[src/rtl/shapool_job_ctrl.sv]
// Job sequencer for the hashing pool: gates the pool on PLL lock, steps nonce
// rounds for each loaded job, arbitrates core success and drives READY/LED.
module shapool_job_ctrl #(
  parameter int POOL_SIZE      = 2,
  parameter int POOL_SIZE_LOG2 = 1,
  parameter int NONCE_WIDTH    = 32,
  parameter int ROUND_CYCLES   = 66,
  parameter int STARTUP_CYCLES = 16,
  parameter int LED_DIV        = 22
) (
  input  logic                      clk_in,
  input  logic                      reset_in,
  input  logic                      pll_locked_in,
  input  logic                      job_valid_in,
  input  logic                      job_abort_in,
  input  logic [NONCE_WIDTH-1:0]    nonce_end_in,
  input  logic [POOL_SIZE-1:0]      core_success_in,
  output logic                      core_reset_out,
  output logic                      core_start_out,
  output logic [NONCE_WIDTH-1:0]    nonce_out,
  output logic [POOL_SIZE_LOG2-1:0] winner_idx_out,
  output logic [NONCE_WIDTH-1:0]    winner_nonce_out,
  output logic                      ready_out,
  output logic                      exhausted_out,
  output logic                      busy_out,
  output logic                      status_led_out
);

  localparam logic [2:0] S_WAIT_LOCK = 3'd0;
  localparam logic [2:0] S_IDLE      = 3'd1;
  localparam logic [2:0] S_START     = 3'd2;
  localparam logic [2:0] S_RUN       = 3'd3;
  localparam logic [2:0] S_CHECK     = 3'd4;
  localparam logic [2:0] S_FOUND     = 3'd5;
  localparam logic [2:0] S_EXHAUSTED = 3'd6;

  localparam int LW = $clog2(STARTUP_CYCLES + 1);
  localparam int RW = (ROUND_CYCLES > 2) ? $clog2(ROUND_CYCLES) : 1;
  localparam logic [LW-1:0] LOCK_LAST  = LW'(STARTUP_CYCLES - 1);
  localparam logic [RW-1:0] ROUND_LOAD = RW'(ROUND_CYCLES - 2);

  logic [2:0]                state, state_nxt;
  logic [LW-1:0]             lock_cnt, lock_cnt_nxt;
  logic [RW-1:0]             round_cnt, round_cnt_nxt;
  logic [NONCE_WIDTH-1:0]    nonce_nxt, win_nonce_nxt;
  logic [POOL_SIZE_LOG2-1:0] win_idx_nxt, prio_idx;
  logic [LED_DIV:0]          led_cnt, led_cnt_nxt;
  logic                      busy_nxt, pool_rst_pulse, any_success;

  assign busy_out  = (state == S_START) || (state == S_RUN) || (state == S_CHECK);
  assign ready_out = (state == S_FOUND);
  assign busy_nxt  = (state_nxt == S_START) || (state_nxt == S_RUN) || (state_nxt == S_CHECK);

  // Fixed priority: lowest set index wins
  always_comb begin
    prio_idx = '0;
    for (int i = POOL_SIZE - 1; i >= 0; i--)
      if (core_success_in[i]) prio_idx = POOL_SIZE_LOG2'(i);
  end
  assign any_success = |core_success_in;

  always_comb begin
    state_nxt      = state;
    lock_cnt_nxt   = lock_cnt;
    round_cnt_nxt  = round_cnt;
    nonce_nxt      = nonce_out;
    win_idx_nxt    = winner_idx_out;
    win_nonce_nxt  = winner_nonce_out;
    pool_rst_pulse = 1'b0;
    if (!pll_locked_in) begin
      state_nxt    = S_WAIT_LOCK;
      lock_cnt_nxt = '0;
    end else if (state == S_WAIT_LOCK) begin
      lock_cnt_nxt = lock_cnt + 1'b1;
      if (lock_cnt == LOCK_LAST) state_nxt = S_IDLE;
    end else if (job_abort_in) begin
      // Only an abort of a running job needs the pool flushed
      state_nxt      = S_IDLE;
      pool_rst_pulse = busy_out;
    end else if (job_valid_in) begin
      state_nxt     = S_START;
      nonce_nxt     = '0;
      win_idx_nxt   = '0;
      win_nonce_nxt = '0;
    end else begin
      case (state)
        S_START: begin
          round_cnt_nxt = ROUND_LOAD;
          state_nxt     = S_RUN;
        end
        S_RUN: begin
          if (round_cnt == '0) state_nxt = S_CHECK;
          else round_cnt_nxt = round_cnt - 1'b1;
        end
        S_CHECK: begin
          if (any_success) begin
            state_nxt     = S_FOUND;
            win_idx_nxt   = prio_idx;
            win_nonce_nxt = nonce_out;
          end else if (nonce_out == nonce_end_in) begin
            state_nxt = S_EXHAUSTED;
          end else begin
            nonce_nxt = nonce_out + 1'b1;
            state_nxt = S_START;
          end
        end
        default: ;
      endcase
    end
  end

  // Heartbeat counter restarts only when a job begins from a non-busy state
  assign led_cnt_nxt = (state_nxt == S_START && !busy_out) ? '0 : led_cnt + 1'b1;

  always_ff @(posedge clk_in) begin
    if (reset_in) begin
      state            <= S_WAIT_LOCK;
      lock_cnt         <= '0;
      round_cnt        <= '0;
      led_cnt          <= '0;
      nonce_out        <= '0;
      winner_idx_out   <= '0;
      winner_nonce_out <= '0;
      core_reset_out   <= 1'b1;
      core_start_out   <= 1'b0;
      exhausted_out    <= 1'b0;
      status_led_out   <= 1'b0;
    end else begin
      state            <= state_nxt;
      lock_cnt         <= lock_cnt_nxt;
      round_cnt        <= round_cnt_nxt;
      led_cnt          <= led_cnt_nxt;
      nonce_out        <= nonce_nxt;
      winner_idx_out   <= win_idx_nxt;
      winner_nonce_out <= win_nonce_nxt;
      core_reset_out   <= (state_nxt == S_WAIT_LOCK) || pool_rst_pulse;
      core_start_out   <= (state_nxt == S_START);
      exhausted_out    <= (state_nxt == S_EXHAUSTED);
      status_led_out   <= (state_nxt == S_FOUND) || (busy_nxt && led_cnt_nxt[LED_DIV]);
    end
  end

endmodule

[config.mk]
export PLATFORM = asap7
export DESIGN_NAME = shapool_job_ctrl
export DESIGN_NICKNAME = d
export VERILOG_FILES = /design/src/rtl/shapool_job_ctrl.sv
export SDC_FILE = /design/constraint.sdc
export NUM_CORES = 1
export LEC_CHECK = 0
export BUFFER_PORTS_ARGS = -buffer_cell BUFx2_ASAP7_75t_R
export CAP_MARGIN = 15
export CORE_MARGIN = 0.5
export CORE_UTILIZATION = 30
export CORNER = TC
export CTS_CLUSTER_SIZE = 20
export DETAILED_ROUTE_END_ITERATION = 8
export GPL_TIMING_DRIVEN = 0
export PLACE_DENSITY = 0.54
export SYNTH_ARGS = -nofsm -noshare
export SYNTH_HDL_FRONTEND = slang
export SYNTH_SLANG_ARGS = --single-unit
[constraint.sdc]
# times in ps, capacitances in fF
create_clock -name clk_in -period 450 [get_ports clk_in]
set_input_delay 112.5 -clock clk_in [delete_from_list [all_inputs] [get_ports clk_in]]
set_output_delay 112.5 -clock clk_in [all_outputs]
set_load 2 [all_outputs]
==> impl_metrics.toml, run 1 <==
[flow_run]
cap_violations = 0

[timing]
fmax_mhz = 2354
rsz0062_at_grt = "no"
min_period_ps = 424.9
finalSetupViolations = 0
fin_tns_setup_ps = 0
maxSlewHeadroom_pct = 75.17
worst_slack_ps = 25.13
post-route-period-util_pct = 94.42
skew_ps = 4.979
worstMarginPinSlew_ps = 79.47
maxSlewViolCount = 0
hold_viol_final = 0

[clock_tree]
clkTransAtPathRegs_ps = 30
cts.sinks = 107
cts_root_buf = "BUFx4"
post-cts-setup-buffers = 0
cts_tree = "done"
clock_latency_ps = 68
cts_hold_buf = 0
cts_resized = 0
cts_max_path_buffers = 2
numCtsBuffers = 9
cts_htree_levels = 3

[placed_design]
dp.cells = 838
globalplace.congestion = 0.5463
hpwl_um = 1340
portBuffers = 107
post-place-ws_ps = -0.9910

[synth]
postSynthCellCount = 613
syn-num-nets = 652
syn_area_per_cell_um2 = 0.1289
synth_seq_cells = 107
synthesis.area_um2 = 79.02
ys_warn_count = 1
ys_seq_area_share_pct = 39.48
async_reset_ff_share_pct = 0
synth_flop_cell = "DFFHQNx1"
synth.distinct_cells = 26

[worst_setup_path]
critPathKind = "reg -> reg"
start_kind = "flip-flop"
required_ps = 506
path_max_fanout = 10
cp.arrival_ps = 481
cp-end-kind = "flip-flop"

[cells_and_area]
area_growth_pct = 16.73
diodes = 0
layout_common_cells = "147 x BUFx2, 107 x DFFHQNx1, 87 x INVx1, 57 x AND2x2"
final_common_cell = "BUFx2"
fillers = 1291
final_util_pct = 35.87
fin_cells = 854
drive_above_1_share_pct = 43.48
nNetsFinal = 770

[pwr]
power_density_nw_per_um2 = 5183
leakage_nw = 90.36
max-vdd-ir-drop_mv = 1.418

[routing]
vias = 5676
drt_iter0_markers = 173
ant_nets = 0
viasPerCell = 6.646
wirelength_um = 1774
route.detailed.drc = 0
wl_per_cell_um = 2.077
drt_first_pass_iters = 4

[outcome]
status = "completed"

[floorplanning]
die-width_um = 17.23
start_util_pct = 30.72
ioPinCount = 110
fp-row-count = 59
fp.dieH_um = 17.23
fp.coreArea_um2 = 257.2
die-area_um2 = 296.8

[grt]
grt.total_usage_pct = 7.293
grt_pass1_wl_um = 2732
grt_pass1_vias = 5251
grt_max_degree = 17
grt_overflow = 0

[hold_path]
hp-class = "reg -> reg"
cell usage after synthesis (all sizes together) (3+ instances only):
cell type  number  area share (%)
AND2           57             6.3
AND3           39             4.3
AO21           14             1.5
AO221           3            0.55
AOI21           4            0.59
BUF            43             4.1
DFFHQN        107              39
INV            87             4.8
NAND2          27             3.0
NOR2            9             1.0
OA21           14             1.8
OA211          24             3.5
OAI21          25             3.7
OAI22          33             6.1
OR2            15             1.7
OR3            32             3.5
OR4            18             2.3
OR5            12             1.8
XNOR2          39             7.9
XOR2            5             1.0
stage by stage:
step	hold slack, ps	instance area [um^2]	total power, mW
2_1_floorplan	62.60	79.02	0.3106
3_3_place_gp	64.22	90.26	0.3204
3_5_place_dp	64.47	90.26	0.3204
4_1_cts	64.25	92.25	0.4819
5_1_grt	65.90	92.25	0.4907
6_report	63.89	92.25	0.4781
state kept, by name (all words and copies together) (netlist names):
signal	cells
lock_cnt	5
core_reset_out	1
state	3
winner_nonce_out	32
status_led_out	1
exhausted_out	1
core_start_out	1
winner_idx_out	1
nonce_out	32
led_cnt	23
round_cnt	7
worst max-delay path, cell delays in order (launching register included):
cell      delay, ps
DFFHQNx1         78
OR5x1            71
OR5x1            73
OR5x1            52
BUFx3            29
OR5x1            54
INVx1            12
AND3x1           24
OA21x2           21
worst paths after layout:
check	from	to	slack, ps	cells after the start
max	nonce_out[4]	nonce_out[31]	25	8
max reg2reg	nonce_out[4]	nonce_out[31]	25	8
min reg2reg	led_cnt[12]	led_cnt[12]	64	2
min	led_cnt[12]	led_cnt[12]	64	2
kinds of logic (layout without fill, tap and decap cells):
family	after synthesis	in the layout	share of synthesized area [%]
AND/OR/NAND/NOR	212	212	24.37
flip-flops	107	107	39.48
AO/OA/AOI/OAI	120	120	18.34
buffers and inverters	130	253	8.875
XOR/XNOR	44	44	8.930
report_power, final:
group | switching [mW] | internal, mW | total [mW]
Clock | 0.0929 | 0.0776 | 0.170
Combinational | 0.0121 | 0.0141 | 0.0264
Sequential | 0.00112 | 0.280 | 0.281
Total | 0.106 | 0.372 | 0.478
metal layers:
layer / routed length, um / track usage [%]
M7: 0 / 0
M6: 0 / 0
M2: 807 / 18.29
M3: 817 / 13.50
M4: 100 / 1.700
M5: 49 / 2.257
final cells by class:
class | count | area (um^2) | area share (%)
inverter | 87 | 3.805 | 4.125
clock buffer | 15 | 1.881 | 2.039
clock inverter | 1 | 0.1021 | 0.1106
multi-input combinational | 376 | 40.81 | 44.24
buffer | 43 | 3.208 | 3.477
tap | 118 | 3.441 | 3.730
sequential | 107 | 31.20 | 33.82
timing repair buffer | 107 | 7.800 | 8.456
No activity file was read; power rests on OpenSTA's default activity.
==> run 2: changes to the inputs <==
Settings changed: CAP_MARGIN 15 to not set, CELL_PAD_IN_SITES_DETAIL_PLACEMENT set to 1, CELL_PAD_IN_SITES_GLOBAL_PLACEMENT set to 2, PLACE_DENSITY 0.54 to 0.74.
==> impl_metrics.toml, run 2 (same netlist as run 1, synthesis figures left out) <==
[routing]
wirelength_m2_um = 815
drt_first_pass_iters = 3
ant_nets = 0
wl_m4_um = 106
wl_per_cell_um = 2.226
wirelength_um = 1901
wl_m3_um = 925
drt_iter0_markers = 111
route.detailed.drc = 0
viasPerCell = 6.773
vias = 5784

[cells_and_area]
nNetsFinal = 770
final_area_um2 = 92.15
drive_above_1_share_pct = 43.48
seq_area_um2 = 31.20
layout_common_cells = "150 x BUFx2, 107 x DFFHQNx1, 87 x INVx1, 57 x AND2x2"
final_common_cell = "BUFx2"
area_growth_pct = 16.60
multi_input_area_um2 = 40.81
fillers = 1530
diodes = 0
top_regs = "nonce_out (32), winner_nonce_out (32), led_cnt (23)"

[pwr]
leakage_nw = 90.19
max-vdd-ir-drop_mv = 1.268
switching_power_uw = 108.0
p_sw_share_pct = 22.80
power_density_nw_per_um2 = 5141
p_comb_share_pct = 5.6
power.internal_uw = 365.6
pwr-share-clk_pct = 35.0
power_frac_seq_pct = 59.4

[timing]
min_period_ps = 426.4
maxSlewHeadroom_pct = 75.55
hold_viol_final = 0
fin_tns_setup_ps = 0
rsz0062_at_grt = "no"
finalSetupViolations = 0
post-route-period-util_pct = 94.75
maxSlewViolCount = 0
worstMarginPinSlew_ps = 78.25
skew_ps = 6.162
fmax_mhz = 2345

[floorplanning]
ioPinCount = 110
die-width_um = 17.23
start_util_pct = 30.72
fp-row-count = 59
die-area_um2 = 296.8
fp.dieH_um = 17.23
fp.coreArea_um2 = 257.2

[clock_tree]
cts.sinks = 107
cts_htree_levels = 3
cts_resized = 0
cts_max_path_buffers = 2
cts_hold_buf = 0
cts_tree = "done"
clock_latency_ps = 69
numCtsBuffers = 9
cts_root_buf = "BUFx4"
clkTransAtPathRegs_ps = 32
post-cts-setup-buffers = 0

[hold_path]
min_from = "led_cnt[12]"
hp-class = "reg -> reg"

[worst_setup_path]
cp.arrival_ps = 484
start_kind = "flip-flop"
startpoint = "nonce_out[0]"
r2r_start = "nonce_out[0]"
critPathKind = "reg -> reg"
path_max_fanout = 10
cp-end-kind = "flip-flop"
required_ps = 507

[grt]
grt_pass1_vias = 5694
grt_max_degree = 17
grt_overflow = 0
grt_pass1_wl_um = 2950
grt.total_usage_pct = 7.825

[placed_design]
place_area_um2 = 90.26
portBuffers = 107
hpwl_um = 1471
globalplace.congestion = 0.5351

[flow_run]
cap_violations = 0

[outcome]
status = "completed"
==> run 2: cell types whose count changed in the layout (fill, tap and decap cells not counted), sizes merged <==
cell	previous run	this run
BUF	165	164
INV	88	89
==> run 2: path summary, 6_finish.rpt <==
path | cells after the start | slack (ps) | end
max | 8 | 24 | nonce_out[31]
min | 2 | 64 | led_cnt[12]
max reg2reg | 8 | 24 | nonce_out[31]
min reg2reg | 2 | 64 | led_cnt[12]
==> run 2: layout make-up <==
cell class,instances,area share [%]
Clock inverter,2,0.2057
Inverter,87,4.130
Tap cell,118,3.734
Multi-Input combinational cell,376,44.29
Buffer,43,3.481
Sequential cell,107,33.86
Clock buffer,14,1.835
Timing Repair Buffer,107,8.465
==> run 2: worst max-delay path: stages, from the launching register on <==
cell and delay [ps]:
DFFHQNx1 81, OR5x1 67, OR5x1 74, OR5x1 52, BUFx3 29, OR5x1 52
INVx1 11, AND3x1 24, OA21x2 21
==> run 2: per-stage QoR <==
step | utilization (%) | hold slack, ps | power [mW] | worst slack (ps) | instances
CTS | 35.83 | 64.48 | 0.4777 | 25.14 | 854
detailed placement | 35.09 | 64.76 | 0.3206 | -2.279 | 838
floorplan | - | 62.60 | 0.3106 | 52.43 | 613
global placement | 35.09 | 64.32 | 0.3203 | -2.483 | 838
global route | 35.83 | 66.62 | 0.4866 | 11.38 | 854
finish | 35.83 | 63.86 | 0.4738 | 23.60 | 854
==> run 2: layer usage <==
layer | track usage, % | vias up | part of all wire [%]
M1 | - | 2284 | -
M5 | 2.081 | 0 | 2.8
M4 | 2.093 | 75 | 5.6
M6 | 0 | 0 | 0
M3 | 15.51 | 227 | 49
M7 | 0 | - | 0
M2 | 18.46 | 3198 | 43
==> run 2: power by group through the flow <==
stage	clock network [mW]	registers (mW)	logic, mW
floorplan	0	0.294	0.0168
global placement	0	0.294	0.0264
detailed placement	0	0.294	0.0267
CTS	0.170	0.281	0.0268
global route	0.178	0.281	0.0278
finish	0.166	0.281	0.0265
==> run 3: changes to the inputs <==
Settings changed: PLACE_DENSITY 0.74 to 0.76.
Clock period 450 ps to 360 ps, I/O delays scaled along.
==> impl_metrics.toml, run 3 (same netlist as run 1, synthesis figures left out) <==
[timing]
fmax_mhz = 2713
finalSetupViolations = 20
skew_ps = 5.265
min_period_ps = 368.6
post-route-period-util_pct = 102.4
maxSlewViolCount = 0
worstMarginPinSlew_ps = 75.01
worst_slack_ps = -8.642
rsz0062_at_grt = "yes"
maxSlewHeadroom_pct = 76.56
hold_viol_final = 0

[pwr]
p_sw_share_pct = 21.22
leakage_nw = 112.3
pwr-share-clk_pct = 39.0
power_density_nw_per_um2 = 6337
max-vdd-ir-drop_mv = 2.538
power_frac_seq_pct = 54.9
switching_power_uw = 135.8
p_total_uw = 639.8
power.internal_uw = 503.9
p_comb_share_pct = 6.1

[cells_and_area]
area_growth_pct = 27.75
nNetsFinal = 832
final_common_cell = "BUFx2"
seq_area_um2 = 31.36
multi_input_area_um2 = 41.31
drive_above_1_share_pct = 49.87
final_area_um2 = 101.0
fin_cells = 916
layout_common_cells = "125 x BUFx2, 96 x DFFHQNx1, 84 x INVx1, 64 x BUFx3, 51 x AND2x2"
diodes = 0
top_regs = "nonce_out (32), winner_nonce_out (32), led_cnt (23)"
fillers = 1602

[clock_tree]
cts.sinks = 107
clkTransAtPathRegs_ps = 31
numCtsBuffers = 9
clock_latency_ps = 68
cts_max_path_buffers = 2
cts_htree_levels = 3
cts_root_buf = "BUFx4"
cts_tree = "done"

[grt]
grt_overflow = 0
grt_max_degree = 17
grt_pass1_wl_um = 3124
grt.total_usage_pct = 8.282
grt_pass1_vias = 5992

[outcome]
violations = "negative setup slack"
status = "finished, violations left"

[routing]
drt_first_pass_iters = 4
wirelength_um = 2030
ant_nets = 0
wirelength_m2_um = 887
vias = 6145
route.detailed.drc = 0
wl_m3_um = 975
drt_iter0_markers = 105
viasPerCell = 6.709
wl_m4_um = 117
wl_per_cell_um = 2.216

[worst_setup_path]
path_max_fanout = 6
cp.arrival_ps = 432
crit_path_cell_trace = "OR5x1 -> OR5x1 -> OR5x1 -> OR5x1 -> NOR2x1 -> XNOR2x2 -> AO32x1"
critPathKind = "reg -> reg"
path_common_cell = "OR5x1"
rr_worst_depth = 7
required_ps = 423
max_stage_delay_ps = 66
slowest_stage = "OR5x1"
cp-end-kind = "flip-flop"
worst-r2r-setup-slack_ps = -9
start_kind = "flip-flop"

[placed_design]
hpwl_um = 1475
post-place-ws_ps = -64.87
globalplace.congestion = 0.5296
portBuffers = 107
dp.cells = 838
place_area_um2 = 90.41

[flow_run]
cap_violations = 0

[floorplanning]
ioPinCount = 110
die-width_um = 17.23
start_util_pct = 30.72
die-area_um2 = 296.8
fp-row-count = 59
fp.dieH_um = 17.23
fp.coreArea_um2 = 257.2

[hold_path]
hp-class = "in -> reg"
whs_path_depth = 2
-- run 3: cell types whose count changed in the layout (fill, tap and decap cells not counted), moves of 2 or more --
cell / before / now
BUFx3: 2 / 64
BUFx2: 150 / 125
BUFx6f: 0 / 19
DFFHQNx1: 107 / 96
DFFHQNx2: 0 / 11
AND2x2: 57 / 51
AND2x4: 0 / 6
BUFx12f: 0 / 4
INVx1: 87 / 84
INVx2: 0 / 3
BUFx4f: 2 / 4
-- run 3: path summary, 6_finish.rpt --
path                                  start              to
worst max-delay path             led_cnt[1]  status_led_out
worst min register to register  led_cnt[12]     led_cnt[12]
worst max register to register   led_cnt[1]  status_led_out
worst min-delay path               reset_in    round_cnt[6]
-- run 3: power by group through the flow --
stage               sequential [mW]  combinational, mW  clock (mW)
floorplan                     0.367             0.0216           0
global placement              0.367             0.0336           0
detailed placement            0.367             0.0338           0
CTS                           0.351             0.0370       0.253
global route                  0.351             0.0408       0.264
finish                        0.351             0.0390       0.250
-- run 3: layer usage --
layer	vias up	track usage, %
M1	2407	-
M2	3417	19.78
M3	254	16.45
M4	65	1.766
M5	2	2.338
M6	0	0
M7	-	0
-- run 3: area by class of cell --
| cell class | count | area share [%] |
|---|---|---|
| repair buffers | 169 | 13.97 |
| plain buffers | 43 | 4.391 |
| multi-input cells | 376 | 40.92 |
| well taps | 118 | 3.408 |
| flip-flops and latches | 107 | 31.07 |
| clock buffers | 16 | 2.441 |
| inverters | 87 | 3.813 |
-- run 3: repair_timing --
item                       4_1_cts  5_1_grt
setup buffers                   42       17
setup endpoints to repair       88       55
hold buffers                     0        0
hold endpoints to repair         0        0
pin swaps                       23       28
gates cloned                     1        3
resized for setup               45       29
-- run 3: worst max-delay path, delay by kind of cell, from the launching register on --
kind / cells / cell delay, ps
AO/OA/AOI/OAI: 1 / 28
XOR/XNOR: 1 / 38
flip-flops: 1 / 58
AND/OR/NAND/NOR: 5 / 239
-- run 3: metrics by stage --
step	hold WS [ps]	TNS (ps)	utilization (%)
finish	47.26	-49.28	39.25
global route	44.08	-442.9	39.25
CTS	44.61	-89.09	38.08
detailed placement	64.58	-3273	35.15
global placement	64.28	-3220	35.15
floorplan	62.59	-191.5	-
